## config.mk

```make
export PLATFORM = asap7
export DESIGN_NAME = sine_freq_meter_flat
export DESIGN_NICKNAME = d
export VERILOG_FILES = /design/src/rtl/sine_freq_meter_if.sv /design/src/rtl/sine_freq_meter.sv /design/src/flat_wrapper.sv
export SDC_FILE = /design/constraint.sdc
export NUM_CORES = 1
export LEC_CHECK = 0
export BUFFER_PORTS_ARGS = -buffer_cell BUFx2_ASAP7_75t_R
export CORE_ASPECT_RATIO = 0.9
export CORE_MARGIN = 1.5
export CORE_UTILIZATION = 40
export CORNER = BC
export DETAILED_ROUTE_END_ITERATION = 16
export PLACE_DENSITY_LB_ADDON = 0.1
export SLEW_MARGIN = 15
export SYNTH_ARGS = -nofsm -noshare
export SYNTH_HDL_FRONTEND = slang
export SYNTH_SLANG_ARGS = --single-unit
```

## constraint.sdc

```tcl
# times in ps, capacitances in fF
create_clock -name clk -period 660 [get_ports clk]
set_clock_uncertainty 10 [all_clocks]
set_input_delay 66 -clock clk [delete_from_list [all_inputs] [get_ports clk]]
set_output_delay 66 -clock clk [all_outputs]
set_load 1 [all_outputs]
```

## src/rtl/sine_freq_meter_if.sv

```systemverilog
// -----------------------------------------------------------------------------
// sine_freq_meter_if
//   Bundles the sample stream entering the frequency meter and the measurement
//   results leaving it.
//
//   master : the sample source / result consumer (drives in_valid, sine_wav)
//   slave  : the meter itself (drives the measurement outputs)
//
//   Signals
//     in_valid    sine_wav carries a valid sample this cycle
//     sine_wav    signed two's-complement sample, DATA_WIDTH bits
//     period_out  last measured period, in valid samples
//     step_est    recovered phase step, floor(2^ADDR_WIDTH / period)
//     meas_valid  1-cycle pulse, period_out/step_est just updated
//     busy        divider running
//     overrun     1-cycle pulse, crossing dropped because divider was busy
//     timeout     1-cycle pulse, no crossing within 2^CNT_WIDTH-1 samples
// -----------------------------------------------------------------------------
interface sine_freq_meter_if #(
    parameter int DATA_WIDTH = 32,
    parameter int ADDR_WIDTH = 12,
    parameter int CNT_WIDTH  = 16
);
    logic                         in_valid;
    logic signed [DATA_WIDTH-1:0] sine_wav;
    logic [CNT_WIDTH-1:0]         period_out;
    logic [ADDR_WIDTH-1:0]        step_est;
    logic                         meas_valid;
    logic                         busy;
    logic                         overrun;
    logic                         timeout;

    modport master (
        output in_valid,
        output sine_wav,
        input  period_out,
        input  step_est,
        input  meas_valid,
        input  busy,
        input  overrun,
        input  timeout
    );

    modport slave (
        input  in_valid,
        input  sine_wav,
        output period_out,
        output step_est,
        output meas_valid,
        output busy,
        output overrun,
        output timeout
    );
endinterface

```

## src/rtl/sine_freq_meter.sv

```systemverilog
// -----------------------------------------------------------------------------
// sine_freq_meter
//   Receive-side counterpart of sine_gen. Watches a signed sample stream,
//   counts valid samples between rising zero crossings and converts that
//   period back into the phase step that produced it:
//       step_est = floor(2^ADDR_WIDTH / period)
//   The division is a restoring divider producing one quotient bit per clock.
//
//   Ports
//     clk      system clock, rising edge
//     rst_n    asynchronous active-low reset, released synchronously upstream
//     bus      sine_freq_meter_if.slave
//                in : in_valid, sine_wav
//                out: period_out, step_est, meas_valid, busy, overrun, timeout
//
//   Optional feature
//     SINE_FREQ_METER_HYST_EN : when defined, the "negative" flag behaves as a
//     Schmitt trigger: it sets only when a sample is below -HYST and clears
//     only on a crossing. The HYST parameter exists only in that build.
// -----------------------------------------------------------------------------
module sine_freq_meter #(
    parameter int DATA_WIDTH = 32,
    parameter int ADDR_WIDTH = 12,
    parameter int CNT_WIDTH  = 16
`ifdef SINE_FREQ_METER_HYST_EN
    ,
    parameter int HYST       = 0
`endif
) (
    input  logic              clk,
    input  logic              rst_n,
    sine_freq_meter_if.slave  bus
);

    typedef enum logic [1:0] {
        IDLE    = 2'd0,
        MEASURE = 2'd1,
        DIVIDE  = 2'd2
    } state_e;

    // Divider needs ADDR_WIDTH+1 shift steps; the extra count value 0 is the
    // result-publish cycle.
    localparam int DCW = $clog2(ADDR_WIDTH + 2);
    localparam logic [DCW-1:0]        DivSteps = DCW'(ADDR_WIDTH + 1);
    localparam logic [CNT_WIDTH-1:0]  CntMax   = '1;
    localparam logic signed [DATA_WIDTH-1:0] Zero = '0;
`ifdef SINE_FREQ_METER_HYST_EN
    localparam logic signed [DATA_WIDTH-1:0] NegThr = DATA_WIDTH'(-HYST);
`endif

    // One restoring-division step: shift the next dividend bit into the
    // partial remainder and subtract the divisor if it fits.
    // Returns {quotient_bit, new_remainder}. The remainder is always below the
    // divisor, so the subtraction result fits in CNT_WIDTH bits.
    function automatic logic [CNT_WIDTH:0] div_step(
        input logic [CNT_WIDTH-1:0] rem,
        input logic [CNT_WIDTH-1:0] divisor,
        input logic                 dvd_bit
    );
        logic [CNT_WIDTH:0] trial;
        trial = {rem, dvd_bit};
        if (trial >= {1'b0, divisor})
            div_step = {1'b1, trial[CNT_WIDTH-1:0] - divisor};
        else
            div_step = {1'b0, trial[CNT_WIDTH-1:0]};
    endfunction

    state_e                 state_q,   state_d;
    logic                   neg_q,     neg_d;
    logic [CNT_WIDTH-1:0]   cnt_q,     cnt_d;
    logic [CNT_WIDTH-1:0]   per_q,     per_d;      // period latched for the divider
    logic [CNT_WIDTH-1:0]   rem_q,     rem_d;
    // Quotient is ADDR_WIDTH+1 bits long, but for period >= 2 its top bit is
    // always 0, so only the low ADDR_WIDTH bits are kept: the top bit simply
    // shifts out of the register.
    logic [ADDR_WIDTH-1:0]  quo_q,     quo_d;
    logic [DCW-1:0]         div_cnt_q, div_cnt_d;
    logic [CNT_WIDTH-1:0]   period_q,  period_d;
    logic [ADDR_WIDTH-1:0]  step_q,    step_d;
    logic                   meas_q,    meas_d;
    logic                   overrun_q, overrun_d;
    logic                   timeout_q, timeout_d;

    logic                   sample_neg;
    logic                   xing;
    logic                   tmo;
    logic [CNT_WIDTH:0]     step_res;

    // Signed compare against zero is the sign bit, but uses the full sample.
    assign sample_neg = (bus.sine_wav < Zero);

    // Rising crossing: previous valid sample was negative, this one is not.
    assign xing = bus.in_valid && neg_q && !sample_neg;

    // A crossing on the limit count is a legal period, so it beats timeout.
    assign tmo  = bus.in_valid && !xing && (state_q != IDLE) && (cnt_q == CntMax);

    // The dividend is 2^ADDR_WIDTH: its only 1 bit enters on the first step.
    assign step_res = div_step(rem_q, per_q, div_cnt_q == DivSteps);

    always_comb begin
        state_d   = state_q;
        neg_d     = neg_q;
        cnt_d     = cnt_q;
        per_d     = per_q;
        rem_d     = rem_q;
        quo_d     = quo_q;
        div_cnt_d = div_cnt_q;
        period_d  = period_q;
        step_d    = step_q;
        meas_d    = 1'b0;
        overrun_d = 1'b0;
        timeout_d = 1'b0;

        // Negative-half tracking; invalid cycles leave it untouched.
        if (bus.in_valid) begin
`ifdef SINE_FREQ_METER_HYST_EN
            if (xing)
                neg_d = 1'b0;
            else if (bus.sine_wav < NegThr)
                neg_d = 1'b1;
`else
            neg_d = sample_neg;
`endif
        end

        // Period counter runs regardless of divider activity so that a
        // crossing dropped as an overrun still restarts the count.
        if (xing)
            cnt_d = {{(CNT_WIDTH-1){1'b0}}, 1'b1};
        else if (tmo)
            cnt_d = '0;
        else if (state_q == IDLE)
            cnt_d = '0;
        else if (bus.in_valid)
            cnt_d = cnt_q + 1'b1;

        timeout_d = tmo;

        unique case (state_q)
            IDLE: begin
                // First crossing only arms the measurement.
                if (xing)
                    state_d = MEASURE;
            end

            MEASURE: begin
                if (tmo) begin
                    state_d = IDLE;
                end else if (xing) begin
                    per_d     = cnt_q;
                    rem_d     = '0;
                    quo_d     = '0;
                    div_cnt_d = DivSteps;
                    state_d   = DIVIDE;
                end
            end

            DIVIDE: begin
                if (xing)
                    overrun_d = 1'b1;

                if (tmo) begin
                    // Abort the division; results keep their previous values.
                    state_d = IDLE;
                end else if (div_cnt_q != '0) begin
                    rem_d     = step_res[CNT_WIDTH-1:0];
                    quo_d     = {quo_q[ADDR_WIDTH-2:0], step_res[CNT_WIDTH]};
                    div_cnt_d = div_cnt_q - 1'b1;
                end else begin
                    step_d   = quo_q;
                    period_d = per_q;
                    meas_d   = 1'b1;
                    state_d  = MEASURE;
                end
            end

            default: state_d = IDLE;
        endcase
    end

    always_ff @(posedge clk or negedge rst_n) begin
        if (!rst_n) begin
            state_q   <= IDLE;
            neg_q     <= 1'b0;
            cnt_q     <= '0;
            per_q     <= '0;
            rem_q     <= '0;
            quo_q     <= '0;
            div_cnt_q <= '0;
            period_q  <= '0;
            step_q    <= '0;
            meas_q    <= 1'b0;
            overrun_q <= 1'b0;
            timeout_q <= 1'b0;
        end else begin
            state_q   <= state_d;
            neg_q     <= neg_d;
            cnt_q     <= cnt_d;
            per_q     <= per_d;
            rem_q     <= rem_d;
            quo_q     <= quo_d;
            div_cnt_q <= div_cnt_d;
            period_q  <= period_d;
            step_q    <= step_d;
            meas_q    <= meas_d;
            overrun_q <= overrun_d;
            timeout_q <= timeout_d;
        end
    end

    assign bus.period_out = period_q;
    assign bus.step_est   = step_q;
    assign bus.meas_valid = meas_q;
    assign bus.busy       = (state_q == DIVIDE);
    assign bus.overrun    = overrun_q;
    assign bus.timeout    = timeout_q;

endmodule
```

## src/flat_wrapper.sv

```systemverilog
// flat-port wrapper written by rule: the top's interface ports become plain ports
module sine_freq_meter_flat 
#(
    parameter int DATA_WIDTH = 32,
    parameter int ADDR_WIDTH = 12,
    parameter int CNT_WIDTH  = 16

)
  (clk, rst_n, bus_in_valid, bus_sine_wav, bus_period_out, bus_step_est, bus_meas_valid, bus_busy, bus_overrun, bus_timeout);
  sine_freq_meter_if #(.DATA_WIDTH(DATA_WIDTH), .ADDR_WIDTH(ADDR_WIDTH), .CNT_WIDTH(CNT_WIDTH)) bus_i ();
  input  logic clk;
  input  logic rst_n;
  input wire logic [$bits(bus_i.in_valid)-1:0] bus_in_valid;
  input wire logic [$bits(bus_i.sine_wav)-1:0] bus_sine_wav;
  output wire logic [$bits(bus_i.period_out)-1:0] bus_period_out;
  output wire logic [$bits(bus_i.step_est)-1:0] bus_step_est;
  output wire logic [$bits(bus_i.meas_valid)-1:0] bus_meas_valid;
  output wire logic [$bits(bus_i.busy)-1:0] bus_busy;
  output wire logic [$bits(bus_i.overrun)-1:0] bus_overrun;
  output wire logic [$bits(bus_i.timeout)-1:0] bus_timeout;
  assign bus_i.in_valid = bus_in_valid;
  assign bus_i.sine_wav = bus_sine_wav;
  assign bus_period_out = bus_i.period_out;
  assign bus_step_est = bus_i.step_est;
  assign bus_meas_valid = bus_i.meas_valid;
  assign bus_busy = bus_i.busy;
  assign bus_overrun = bus_i.overrun;
  assign bus_timeout = bus_i.timeout;
  sine_freq_meter #(.DATA_WIDTH(DATA_WIDTH), .ADDR_WIDTH(ADDR_WIDTH), .CNT_WIDTH(CNT_WIDTH)) u_core (.clk(clk), .rst_n(rst_n), .bus(bus_i));
endmodule
```

# [Yosys cells after proc, flatten, opt, wreduce, memory -nomap -nowiden]
# Cells that the tools add are included.
# W data, S select, Z words.
[op_classes] n_reduce_logical=16 div_mod_pow=0 addsub=3 n_mul=0 muxes=31 shifts=0 n_eq_ne=11 magnitude_cmp=2 bitwise_logic=2
[op_table] operator="$mux W16" n=8
[op_table] operator="$mux W12" n=4
[op_table] operator="$lt A32 B1 Y1 const B" n=1
[op_table] operator="$pmux W16 S2" n=1
[op_table] operator="$pmux W12 S2" n=1
[op_table] operator="$ge A17 B16 Y1" n=1
[op_table] operator="$mux W17" n=1
[op_table] operator="$add A16 B1 Y16 const B" n=1
[op_table] operator="$eq A16 B16 Y1 const B" n=1
[op_table] operator="$mux W4" n=4
[op_table] operator="$sub A16 B16 Y16" n=1
[op_table] operator="$mux W2" n=5
[op_table] operator="$reduce_and A3 Y1" n=3
[op_table] operator="$pmux W4 S2" n=1
[op_table] operator="$reduce_bool A4 Y1" n=2
[op_table] operator="$ne A2 B1 Y1 const B" n=3
[op_table] operator="$pmux W2 S3" n=1
[op_table] operator="$logic_and A1 B1 Y1" n=5
[op_table] operator="$mux W1" n=5
[op_table] operator="$reduce_and A5 Y1" n=1
[op_table] operator="$eq A4 B4 Y1 const B" n=1
[op_table] operator="$ne A2 B2 Y1 const B" n=2
[op_table] operator="$reduce_bool A2 Y1" n=2
[op_table] operator="$sub A4 B1 Y4 const B" n=1
[op_table] operator="other kinds (7)" n=9
[word_totals] latchBits=0 n_memories=0 input_bits=35 reg_bits=98 ram_bits=0 romBits=0 output_inout_bits=32 elab_cells=77

# [Longest topological paths before layout]
# Gate-level depths: netlist of the first run.
[logic_depth] ltp_word=9 depth_mapped=11 mapped_depth_nobuf=11

# [Least setup slack after synthesis of the first run]
# No wires, ideal clock.
[synth_path] path_kind="reg-to-reg" startpoint="register u_core.div_cnt_q[2]" endpoint="register u_core.rem_q[12]" required_time_ps=644.3 path_stages_with_launch=12 n_path_buf=0 path_slack_ps=349.2 setup_ps=5.7 arrival_ps=295.0 synth_period_minus_slack_ps=310.8 cell_sequence="DFFASRHQNx1 > INVx1 > AND4x1 > NOR2x1 > FAx1 > MAJx2 > AO21x1 > AND4x1 > AND4x1 > NOR3x1 > OR4x1 > AO32x1"
[synth_via] elab_chain_len=6 elab_cells_between_ends=10 classes_between="1 x add/sub; 1 x order compare; 2 x eq/ne; 4 x mux; 2 x reduce/logical"
[synth_lines] item="start: declaration" line="sine_freq_meter.sv:77" text="logic [DCW-1:0] div_cnt_q, div_cnt_d;"
[synth_lines] item="start signal: assignment" line="sine_freq_meter.sv:203" text="div_cnt_q <= div_cnt_d;"
[synth_lines] item="$eq A4 B4 Y1" line="sine_freq_meter.sv:99" text="assign step_res = div_step(rem_q, per_q, div_cnt_q == DivSteps);"
[synth_lines] item="$sub A16 B16 Y16 / $ge A17 B16 Y1 (equally long branches)" line="sine_freq_meter.sv:63, sine_freq_meter.sv:62"
[synth_lines] item="$mux W17" line="sine_freq_meter.sv:62" text="if (trial >= {1'b0, divisor})"
[synth_lines] item="$mux W16" line="sine_freq_meter.sv:166" text="end else if (div_cnt_q != '0) begin"
[synth_lines] item="$mux W16" line="sine_freq_meter.sv:163" text="if (tmo) begin"
[synth_lines] item="$pmux W16 S2" line="sine_freq_meter.sv:140" text="unique case (state_q)"
[synth_lines] item="end signal: assignment" line="sine_freq_meter.sv:201" text="rem_q <= rem_d;"
[synth_lines] item="end: declaration" line="sine_freq_meter.sv:72" text="logic [CNT_WIDTH-1:0] rem_q, rem_d;"
# Parallel ways exist; a longest one is shown, timed or not. The select of a mux whose other input is x is not followed.
# A chain may end at the register's enable or synchronous reset.

# [Worst setup path in the final report of the first run]
[layout_path] startpoint="register u_core.state_q[0]" endpoint="register u_core.div_cnt_q[0]"
[layout_via] elab_chain_len=5 elab_cells_between_ends=12 classes_between="6 x eq/ne; 1 x mux; 5 x reduce/logical"
[layout_lines] item="start: declaration" line="sine_freq_meter.sv:68" text="state_e state_q, state_d;"
[layout_lines] item="start signal: assignment" line="sine_freq_meter.sv:197" text="state_q <= state_d;"
[layout_lines] item="$reduce_bool A2 Y1" line="sine_freq_meter.sv:96" text="assign tmo = bus.in_valid && !xing && (state_q != IDLE) && (cnt_q == CntMax);"
[layout_lines] item="$logic_and A1 B1 Y1 (2 in series)" line="sine_freq_meter.sv:96"
[layout_lines] item="$ne A2 B2 Y1 (no source line)"
[layout_lines] item="$reduce_and A5 Y1 (no source line)"
# Parallel ways exist; a longest one is shown, timed or not.

==> results of run 1 <==
-- final timing paths --
kind | cells past startpoint | to | from | slack, ps
setup / recovery | 6 | u_core.div_cnt_q[0] | u_core.state_q[0] | 271
setup reg to reg | 6 | u_core.div_cnt_q[0] | u_core.state_q[0] | 271
hold reg to reg | 1 | u_core.quo_q[11] | u_core.quo_q[11] | 31
min in group clk | 3 | u_core.neg_q | bus_sine_wav[31] | 28
hold / removal | 1 | u_core.bus.step_est[8] | rst_n | 21
max in group asynchronous | 2 | u_core.per_q[12] | rst_n | 497
-- layer usage --
layer  part of all wire, %  routed length [um]  GRT usage (%)
M2                      44                 684           15.9
M6                       0                   0              0
M3                      48                 759           12.1
M7                       0                   0              0
M5                     1.5                  24           1.18
M4                     6.2                  97           1.61
-- metrics by stage --
stage | hold slack (ps) | utilization [%]
finish | 21.0 | 45.6
global route | 22.9 | 45.6
CTS | 26.3 | 45.6
detailed placement | 30.9 | 44.4
global placement | 30.6 | 44.4
floorplan | 29.0 | -
-- cells by family (layout without fill, tap and decap cells) --
family,after synthesis,in the layout
compound gates,162,162
fa+ha+maj,8,8
xor+xnor,36,36
simple gates,158,158
buf+inv,102,129
flops,98,98
other cells,1,98
-- worst register-to-register path: cells and delay by family, from the launching register on --
kind                   cells  stage delay [ps]
AO/OA/AOI/OAI              2               87
buffers and inverters      2               90
flip-flops                 1               58
AND/OR/NAND/NOR            2              133
-- layout make-up --
cell class              count  area (um2)  area share, %
inverters                  77        3.38           3.62
clock inverters             7        1.65           1.76
well taps                 100        2.92           3.12
multi-input cells         364        40.5           43.4
tie cells                  98        4.29           4.59
repair buffers             36        2.64           2.82
clock buffers               9       0.919          0.983
flip-flops and latches     98        37.1           39.7
-- cell usage after synthesis, types with 13 or more instances --
library cell  instances  area, um2
INVx1                76       3.32
AO21x1               27       2.36
AND3x1               19       1.66
NAND2x1              57       4.99
XNOR2x2              23       3.69
AND2x2               21       1.84
OAI22x1              13       1.90
AO32x1               18       2.10
OA21x2               56       5.72
BUFx2                14       1.02
DFFASRHQNx1          98       37.1
OR3x1                22       1.92
-- where the power goes --
| part | total (W) | switching (W) | internal, W |
|---|---|---|---|
| sequential | 0.000379 | 0.000102 | 0.000277 |
| clock | 0.000134 | 0.0000905 | 0.0000437 |
| combinational | 0.000623 | 0.000294 | 0.000329 |
| total | 0.00114 | 0.000487 | 0.000650 |
-- flip-flops by register name (all words and copies together), names as in the netlist --
signal and count:
u_core.bus.meas_valid 1, u_core.bus.overrun 1, u_core.bus.period_out 16, u_core.bus.step_est 12, u_core.bus.timeout 1, u_core.cnt_q 16, u_core.div_cnt_q 4, u_core.neg_q 1
u_core.per_q 16, u_core.quo_q 12, u_core.rem_q 16, u_core.state_q 2
-- placed cells by master (no fill, tap or decap), drive strengths merged, types with 2 or more instances in the layout --
master,n
AND2,23
AND3,20
AND4,9
AO21,28
AO22,5
AO221,2
AO31,5
AO32,18
AOI21,10
AOI211,2
AOI221,2
BUF,45
CKINVDC,4
DFFASRHQN,98
INV,80
MAJ,7
NAND2,58
NOR2,6
NOR3,3
OA21,56
OA211,7
OAI21,12
OAI22,13
OR2,6
OR3,22
OR4,6
OR5,3
TIEHI,98
XNOR2,32
XOR2,4
==> out/results.txt, run 1 <==
synth unique cells = 44
worst vdd ir = 2.78 mV
post-synth design cell area = 83.5 um2
crit path max fanout = 29
final worst slack = 271 ps
Worst-Margin Slew = 217 ps
Post-Syn Area per Cell = 0.148 um2
clk sinks = 98
share of cells above drive strength 1 = 27.6%
Compound-Gate Fraction of Synth Area = 22.5%
Final Critical Period = 389 ps
Worst-path clk slew = 25 ps
Port Buf Inserts = 35
Residual DRC = 0
Finished Layout Cells = 789
max cap viols = 0
Async S/R FF share, synth = 100%
Crit Path Class = flop to flop
Slowest-stage cell, CP = AND5x1
initial DRC count = 97
Setup crit end kind = flop
post-CTS setup buffers = 0
Fillers = 1071
Final Slew Violations = 0
Adder-Cell Fraction of Synth Area = 1.34%
hold crit path type = primary input to async pin
Area after DPL = 90.9 um2
Power Dens Cells = 12200 nW/um2
Pre-antenna DRT Iters = 3
Critical Path Start Type = flop
Pleak = 47.2 nW
antenna fix cells = 0
row count = 50
RSZ-0062 raised after global routing = no
die area = 304 um2
outcome = finished clean
chip height = 16.7 um
grt ovf = 0
Clock Latency Late Sink = 51 ps
CTS Buf Count = 9
Total Power = 0.00114 W
Rel. slew slack = 32.3%
setup TNS = 0 ps
pre-CTS setup slack = 265 ps
CTS H-tree lvls = 3
slowest stage delay, CP = 103 ps
largest family of logic cells by synthesized area = compound AO/OA/AOI/OAI gates
XOR/XNOR Fraction of Synth Area = 7.07%
DR WL/cell = 1.98 um
CTS tree = built
Fmax = 2.57 GHz
simple-gate share of the synthesized area = 17.7%
crit path DAT = 418 ps
largest net degree at the start of global routing = 59
Mapped Cells = 565
core area = 205 um2
post-route ant nets = 0
Placed Cells = 773
die width = 18.2 um
Fin. Hold Viols = 0
final instance area = 93.5 um2
vias per inst = 6.83
synth warn = 1
CTS root buf = BUFx4
post-synthesis sequential area ratio = 44.5%
DP HPWL = 1130 um
global-route wire length before repair = 2480 um
IO Count = 67
RePlAce Congestion = 0.551
final WL = 1570 um
PostCTS Resize Cnt = 0
main flop type after synthesis = DFFASRHQNx1
vias = 5386
Area Growth Syn to Fin = 12.0%
final worst path period share = 59.0%
Final Net Count = 720
# setup viols final = 0
cts hold-fix bufs = 0
vias in the first global route = 4876
delay-heaviest family, CP = simple AND/OR/NAND/NOR gates
critical path required time = 689 ps
clk buf depth = 2
Initial Util = 40.7%
CP Buf/Inv Count = 2
synthesized flop and latch total = 98
Total GRT Usage = 6.29%
Critical Path, Cell by Cell = INVx1 > AND5x1 > OAI21x1 > INVx2 > OR2x2 > OA21x2
(Power assumes the default switching activity.)
==> run 2: changes to the inputs <==
- clock period: 660 -> 370 ps (I/O delays scaled with it)
==> run 2 against run 1 <==
Against the previous run: register-to-register slack worse by 230 ps; worst hold slack worse by 18 ps; fmax rose by 17%; utilization grew 0.68 points; non-clock buffer count up 15; die area unchanged; clock power rose by 78%; largest power group unchanged.
==> out/results.txt, run 2 (same netlist as run 1, synthesis figures left out) <==
outcome = finished clean
grt ovf = 0 (unchanged)
crit path DAT = 371 ps (-48 ps)
PostCTS Resize Cnt = 0 (unchanged)
Finished Layout Cells = 804 (+1.9%)
Clock Power Share = 11.7% (about the same)
hold crit path type = primary input to flop
slowest stage delay, CP = 57 ps (-46 ps)
Area Growth Syn to Fin = 13.7%
post-route ant nets = 0 (unchanged)
Hold Crit Depth = 3
Pre-antenna DRT Iters = 4 (+1)
DR WL/cell = 2.01 um (+1.4%)
Residual DRC = 0 (unchanged)
Clock Latency Late Sink = 53 ps (+2 ps)
Initial Util = 40.7% (unchanged)
M3 WL = 771 um (+1.6%)
largest net degree at the start of global routing = 46 (-22%)
Fmax = 3.02 GHz (+17%)
Final Critical Period = 332 ps (-57.6 ps)
chip height = 16.7 um (unchanged)
power share of the combinational group = 56.3% (+1.5 points)
Critical Path, Cell by Cell = INVx1 > AND4x1 > NOR2x1 > FAx1 > MAJx2 > AO21x1 > AND4x1 > AND4x1 > NOR3x1 > OR4x1 > AO32x1
M2 WL = 700 um (+2.3%)
Final Net Count = 735 (+2.1%)
Sw Ratio = 42.7% (-0.084 points)
most frequent cells in the layout = 98 x DFFASRHQNx1, 98 x TIEHIx1, 76 x INVx1, 57 x NAND2x1, 56 x OA21x2
final WL = 1620 um (+3.3%)
vias per inst = 6.92 (+1.3%)
die area = 304 um2 (unchanged)
Worst Hold End = u_core.neg_q
RePlAce Congestion = 0.563 (+2.2%)
DP HPWL = 1210 um (+6.5%)
IO Count = 67 (unchanged)
Placed Cells = 786 (+1.7%)
die width = 18.2 um (unchanged)
global-route wire length before repair = 2570 um (+3.5%)
setup TNS = 0 ps (unchanged)
critical path required time = 409 ps (-280 ps)
R2R Path Start = u_core.div_cnt_q[2]
Rel. slew slack = 45.9% (+14 points)
# setup viols final = 0 (unchanged)
Crit path top cell by count = AND4x1
Power Dens Cells = 21500 nW/um2 (+77%)
Fin. Hold Viols = 0 (unchanged)
CTS Buf Count = 9 (unchanged)
share of cells above drive strength 1 = 29.1% (+1.5 points)
Final Slew Violations = 0 (unchanged)
clk sinks = 98 (unchanged)
clk buf depth = 2 (unchanged)
worst reg-to-reg setup slack = 38 ps (-232 ps)
post-CTS setup buffers = 0 (unchanged)
Register-to-Register Path Depth = 11 (+5)
vias in the first global route = 5073 (+4.0%)
CTS tree = built
r2r endpoint = u_core.rem_q[12]
worst vdd ir = 5.47 mV (+97%)
CTS root buf = BUFx4
Critical Path Start Type = flop
core area = 205 um2 (unchanged)
Total GRT Usage = 6.50% (+0.20 points)
Crit Path Class = flop to flop
Port Buf Inserts = 35 (unchanged)
WL M4 = 106 um (+9.3%)
Worst-path clk slew = 23 ps (-2 ps)
final worst path period share = 89.6% (+31 points)
min-delay src = bus_in_valid
Pleak = 48.8 nW (+3.4%)
crit path max fanout = 5 (-83%)
row count = 50 (unchanged)
vias = 5560 (+3.2%)
Net Switching = 0.000873 W (+79%)
P_int = 0.00117 W (+80%)
max cap viols = 0 (unchanged)
Slowest-stage cell, CP = DFFASRHQNx1
Worst-Margin Slew = 173 ps (-43.7 ps)
RSZ-0062 raised after global routing = no
antenna fix cells = 0 (unchanged)
Final Util = 46.3% (+0.68 points)
CTS H-tree lvls = 3 (unchanged)
sequential power share = 32.0% (-1.4 points)
initial DRC count = 67 (-31%)
Setup crit end kind = flop
[run 2: timing repair]
item                                   4_1_cts  5_1_grt
setup endpoints to repair                    0        0
endpoints found under the hold margin        1        2
hold buffers                                 1        1
[run 2: through the flow]
stage                     hold slack (ps)  setup WS (ps)  area (um2)  total power (W)
after global placement               30.6           44.6        92.2          0.00181
after detailed placement             31.4           43.6        92.2          0.00181
after global routing                0.648           31.3        94.9          0.00212
after floorplan                      10.1           59.2        87.7          0.00168
final                                3.52           38.3        94.9          0.00204
after CTS                            1.34           39.9        94.8          0.00205
[run 2: layout make-up]
type	instances	area [um2]
Clock buffer	9	0.919
Clock inverter	7	1.65
Fill cell	1088	110
Inverter	77	3.38
Multi-Input combinational cell	364	40.5
Sequential cell	98	37.1
Tap cell	100	2.92
Tie cell	98	4.29
Timing Repair Buffer	51	4.04
[run 2: routing by layer]
layer / GRT usage, % / up-vias / share of wire [%]
M1: - / 2086 / -
M2: 16.2 / 3190 / 43
M3: 12.5 / 241 / 48
M4: 1.65 / 43 / 6.6
M5: 1.51 / 0 / 2.4
M6: 0 / 0 / 0
M7: 0 / - / 0
[run 2: power groups by stage]
stage                     clock network, W  logic, W  registers [W]
after global routing              0.000256   0.00120       0.000664
after global placement                   0   0.00114       0.000663
after detailed placement                 0   0.00115       0.000666
after floorplan                          0   0.00105       0.000626
after CTS                         0.000245   0.00115       0.000654
final                             0.000238   0.00115       0.000653
[run 2: how the worst max path moves through the flow]
stage / from / end / cells after the start
global placement: u_core.div_cnt_q[2] / u_core.rem_q[12] / 11
floorplan: u_core.div_cnt_q[2] / u_core.rem_q[12] / 11
finish: u_core.div_cnt_q[2] / u_core.rem_q[12] / 11
CTS: u_core.div_cnt_q[2] / u_core.rem_q[12] / 11
detailed placement: u_core.div_cnt_q[2] / u_core.rem_q[12] / 11
global route: u_core.div_cnt_q[2] / u_core.rem_q[12] / 11
[run 2: worst max-delay path, delay by kind of cell, from the launching register on]
kind / cells / cell delay (ps)
fa+ha+maj: 2 / 50
buf+inv: 1 / 11
flops: 1 / 57
simple gates: 6 / 154
compound gates: 2 / 46
==> run 3: changes to the inputs <==
- BUFFER_PORTS_ARGS: -buffer_cell BUFx2_ASAP7_75t_R -> not set
- CORE_MARGIN: 1.5 -> 1
- DONT_BUFFER_PORTS: not set -> 1
- PLACE_DENSITY_LB_ADDON: 0.1 -> not set
==> run 3 against run 2 <==
Against the previous run: sequential share of layout area up 1.1 points; sequential power about the same; largest cell class unchanged; clock power up 3%; die area down 11%; power down 1.4%; setup slack worse by 5.4 ps.
==> out/results.txt, run 3 (same netlist as run 1, synthesis figures left out) <==
Final Critical Period = 337 ps (+5.37 ps)
IO Count = 67 (unchanged)
initial DRC count = 92 (+37%)
Area Growth Syn to Fin = 10.7%
M3 WL = 788 um (+2.2%)
grt ovf = 0 (unchanged)
pre-CTS setup slack = 39.1 ps (-4.55 ps)
share of cells above drive strength 1 = 25.7% (-3.4 points)
hold crit path type = primary input to flop
max cap viols = 0 (unchanged)
CTS tree = built
clk buf depth = 2 (unchanged)
most frequent cells in the layout = 98 x DFFASRHQNx1, 98 x TIEHIx1, 76 x INVx1, 57 x NAND2x1, 56 x OA21x2
outcome = finished clean
vias in the first global route = 4999 (-1.5%)
Critical Path Start Type = flop
chip height = 15.7 um (-6.0%)
die area = 271 um2 (-11%)
core area = 205 um2 (unchanged)
CP Buf/Inv Count = 1 (unchanged)
# setup viols final = 0 (unchanged)
Fin. Hold Viols = 0 (unchanged)
critical path required time = 407 ps (-2 ps)
die width = 17.2 um (-5.5%)
Register-to-Register Path Depth = 11 (unchanged)
antenna fix cells = 0 (unchanged)
Slowest-stage cell, CP = DFFASRHQNx1
Clock Latency Late Sink = 52 ps (about the same)
Setup crit end kind = flop
Crit path top cell by count = AND4x1
Rel. slew slack = 26.1% (-20 points)
critical path depth = 11 (unchanged)
Residual DRC = 0 (unchanged)
Fmax = 2.97 GHz (-1.6%)
Crit Path Class = flop to flop
Total GRT Usage = 7.21% (+0.71 points)
Final Net Count = 703 (-4.4%)
RSZ-0062 raised after global routing = no
Initial Util = 40.7% (unchanged)
M2 WL = 626 um (-11%)
slowest stage delay, CP = 56 ps (about the same)
global-route wire length before repair = 2530 um (-1.4%)
Pre-antenna DRT Iters = 4 (unchanged)
row count = 50 (unchanged)
crit path max fanout = 5 (unchanged)
Hold Crit Depth = 3 (unchanged)
final worst path period share = 91.1% (+1.5 points)
Worst-path clk slew = 23 ps (about the same)
setup TNS = 0 ps (unchanged)
CTS H-tree lvls = 3 (unchanged)
largest net degree at the start of global routing = 91 (+98%)
Worst-Margin Slew = 237 ps (+63.5 ps)
Crit. Startpoint = u_core.div_cnt_q[2]
clk sinks = 98 (unchanged)
min-delay src = bus_sine_wav[31]
Power Dens Cells = 21800 nW/um2 (+1.3%)
vias = 5429 (-2.4%)
R2R Path Start = u_core.div_cnt_q[2]
Port Buf Inserts = 0 (-100%)
Critical Path, Cell by Cell = INVx1 > AND4x1 > NOR2x1 > FAx1 > MAJx2 > AO21x1 > AND4x1 > AND4x1 > NOR3x1 > OR4x1 > AO32x1
DR WL/cell = 2.03 um (+0.73%)
post-CTS setup buffers = 0 (unchanged)
Final Slew Violations = 0 (unchanged)
final worst slack = 33.0 ps (-5.37 ps)
DP HPWL = 1140 um (-5.9%)
CTS root buf = BUFx4
final WL = 1560 um (-3.3%)
CTS Buf Count = 9 (unchanged)
WL M4 = 117 um (+10%)
worst vdd ir = 5.97 mV (+9.0%)
delay-heaviest family, CP = simple AND/OR/NAND/NOR gates
vias per inst = 7.03 (+1.7%)
Pleak = 46.5 nW (-4.7%)
RePlAce Congestion = 0.548 (-2.8%)
crit path DAT = 374 ps (+3 ps)
cts hold-fix bufs = 8 (+7)
post-route ant nets = 0 (unchanged)
[run 3: area by class of cell]
| type | count | area (um2) |
|---|---|---|
| Clock buffer | 10 | 1.09 |
| Clock inverter | 6 | 1.33 |
| Fill cell | 1070 | 112 |
| Inverter | 77 | 3.38 |
| Multi-Input combinational cell | 364 | 40.5 |
| Sequential cell | 98 | 37.1 |
| Tap cell | 100 | 2.92 |
| Tie cell | 98 | 4.29 |
| Timing Repair Buffer | 19 | 1.69 |
[run 3: worst paths after layout]
kind,end,slack (ps)
setup / recovery,u_core.rem_q[12],33
hold / removal,u_core.bus.overrun,7
setup reg to reg,u_core.rem_q[12],33
hold reg to reg,u_core.div_cnt_q[3],32
max in group asynchronous,u_core.rem_q[12],262
min in group asynchronous,u_core.bus.period_out[9],10
[run 3: layer usage]
| metal | GRT usage (%) | part of all wire, % |
|---|---|---|
| M6 | 0 | 0 |
| M5 | 1.46 | 2.0 |
| M3 | 14.4 | 50 |
| M4 | 1.64 | 7.5 |
| M7 | 0 | 0 |
| M2 | 17.6 | 40 |
[run 3: where the power goes]
part           leakage [nW]  internal, W  switching [W]
combinational          34.8     0.000573       0.000547
sequential             10.3     0.000495       0.000157
clock                  1.41    0.0000872       0.000156
total                  46.5      0.00115       0.000860
[run 3: stage by stage]
stage	power, W	hold WS [ps]	instances	cell area [um2]	utilization [%]
6_report	0.00201	6.55	772	92.4	45.1
3_5_place_dp	0.00177	18.2	747	89.2	43.6
3_3_place_gp	0.00176	18.0	747	89.2	43.6
4_1_cts	0.00202	3.91	771	92.3	45.1
2_1_floorplan	0.00168	10.1	662	87.7	-
5_1_grt	0.00209	4.31	772	92.4	45.1
[run 3: tightest hold or removal path, delay by kind of cell]
family	cells	cell delay, ps
buffers and inverters	1	11
AND/OR/NAND/NOR	2	32
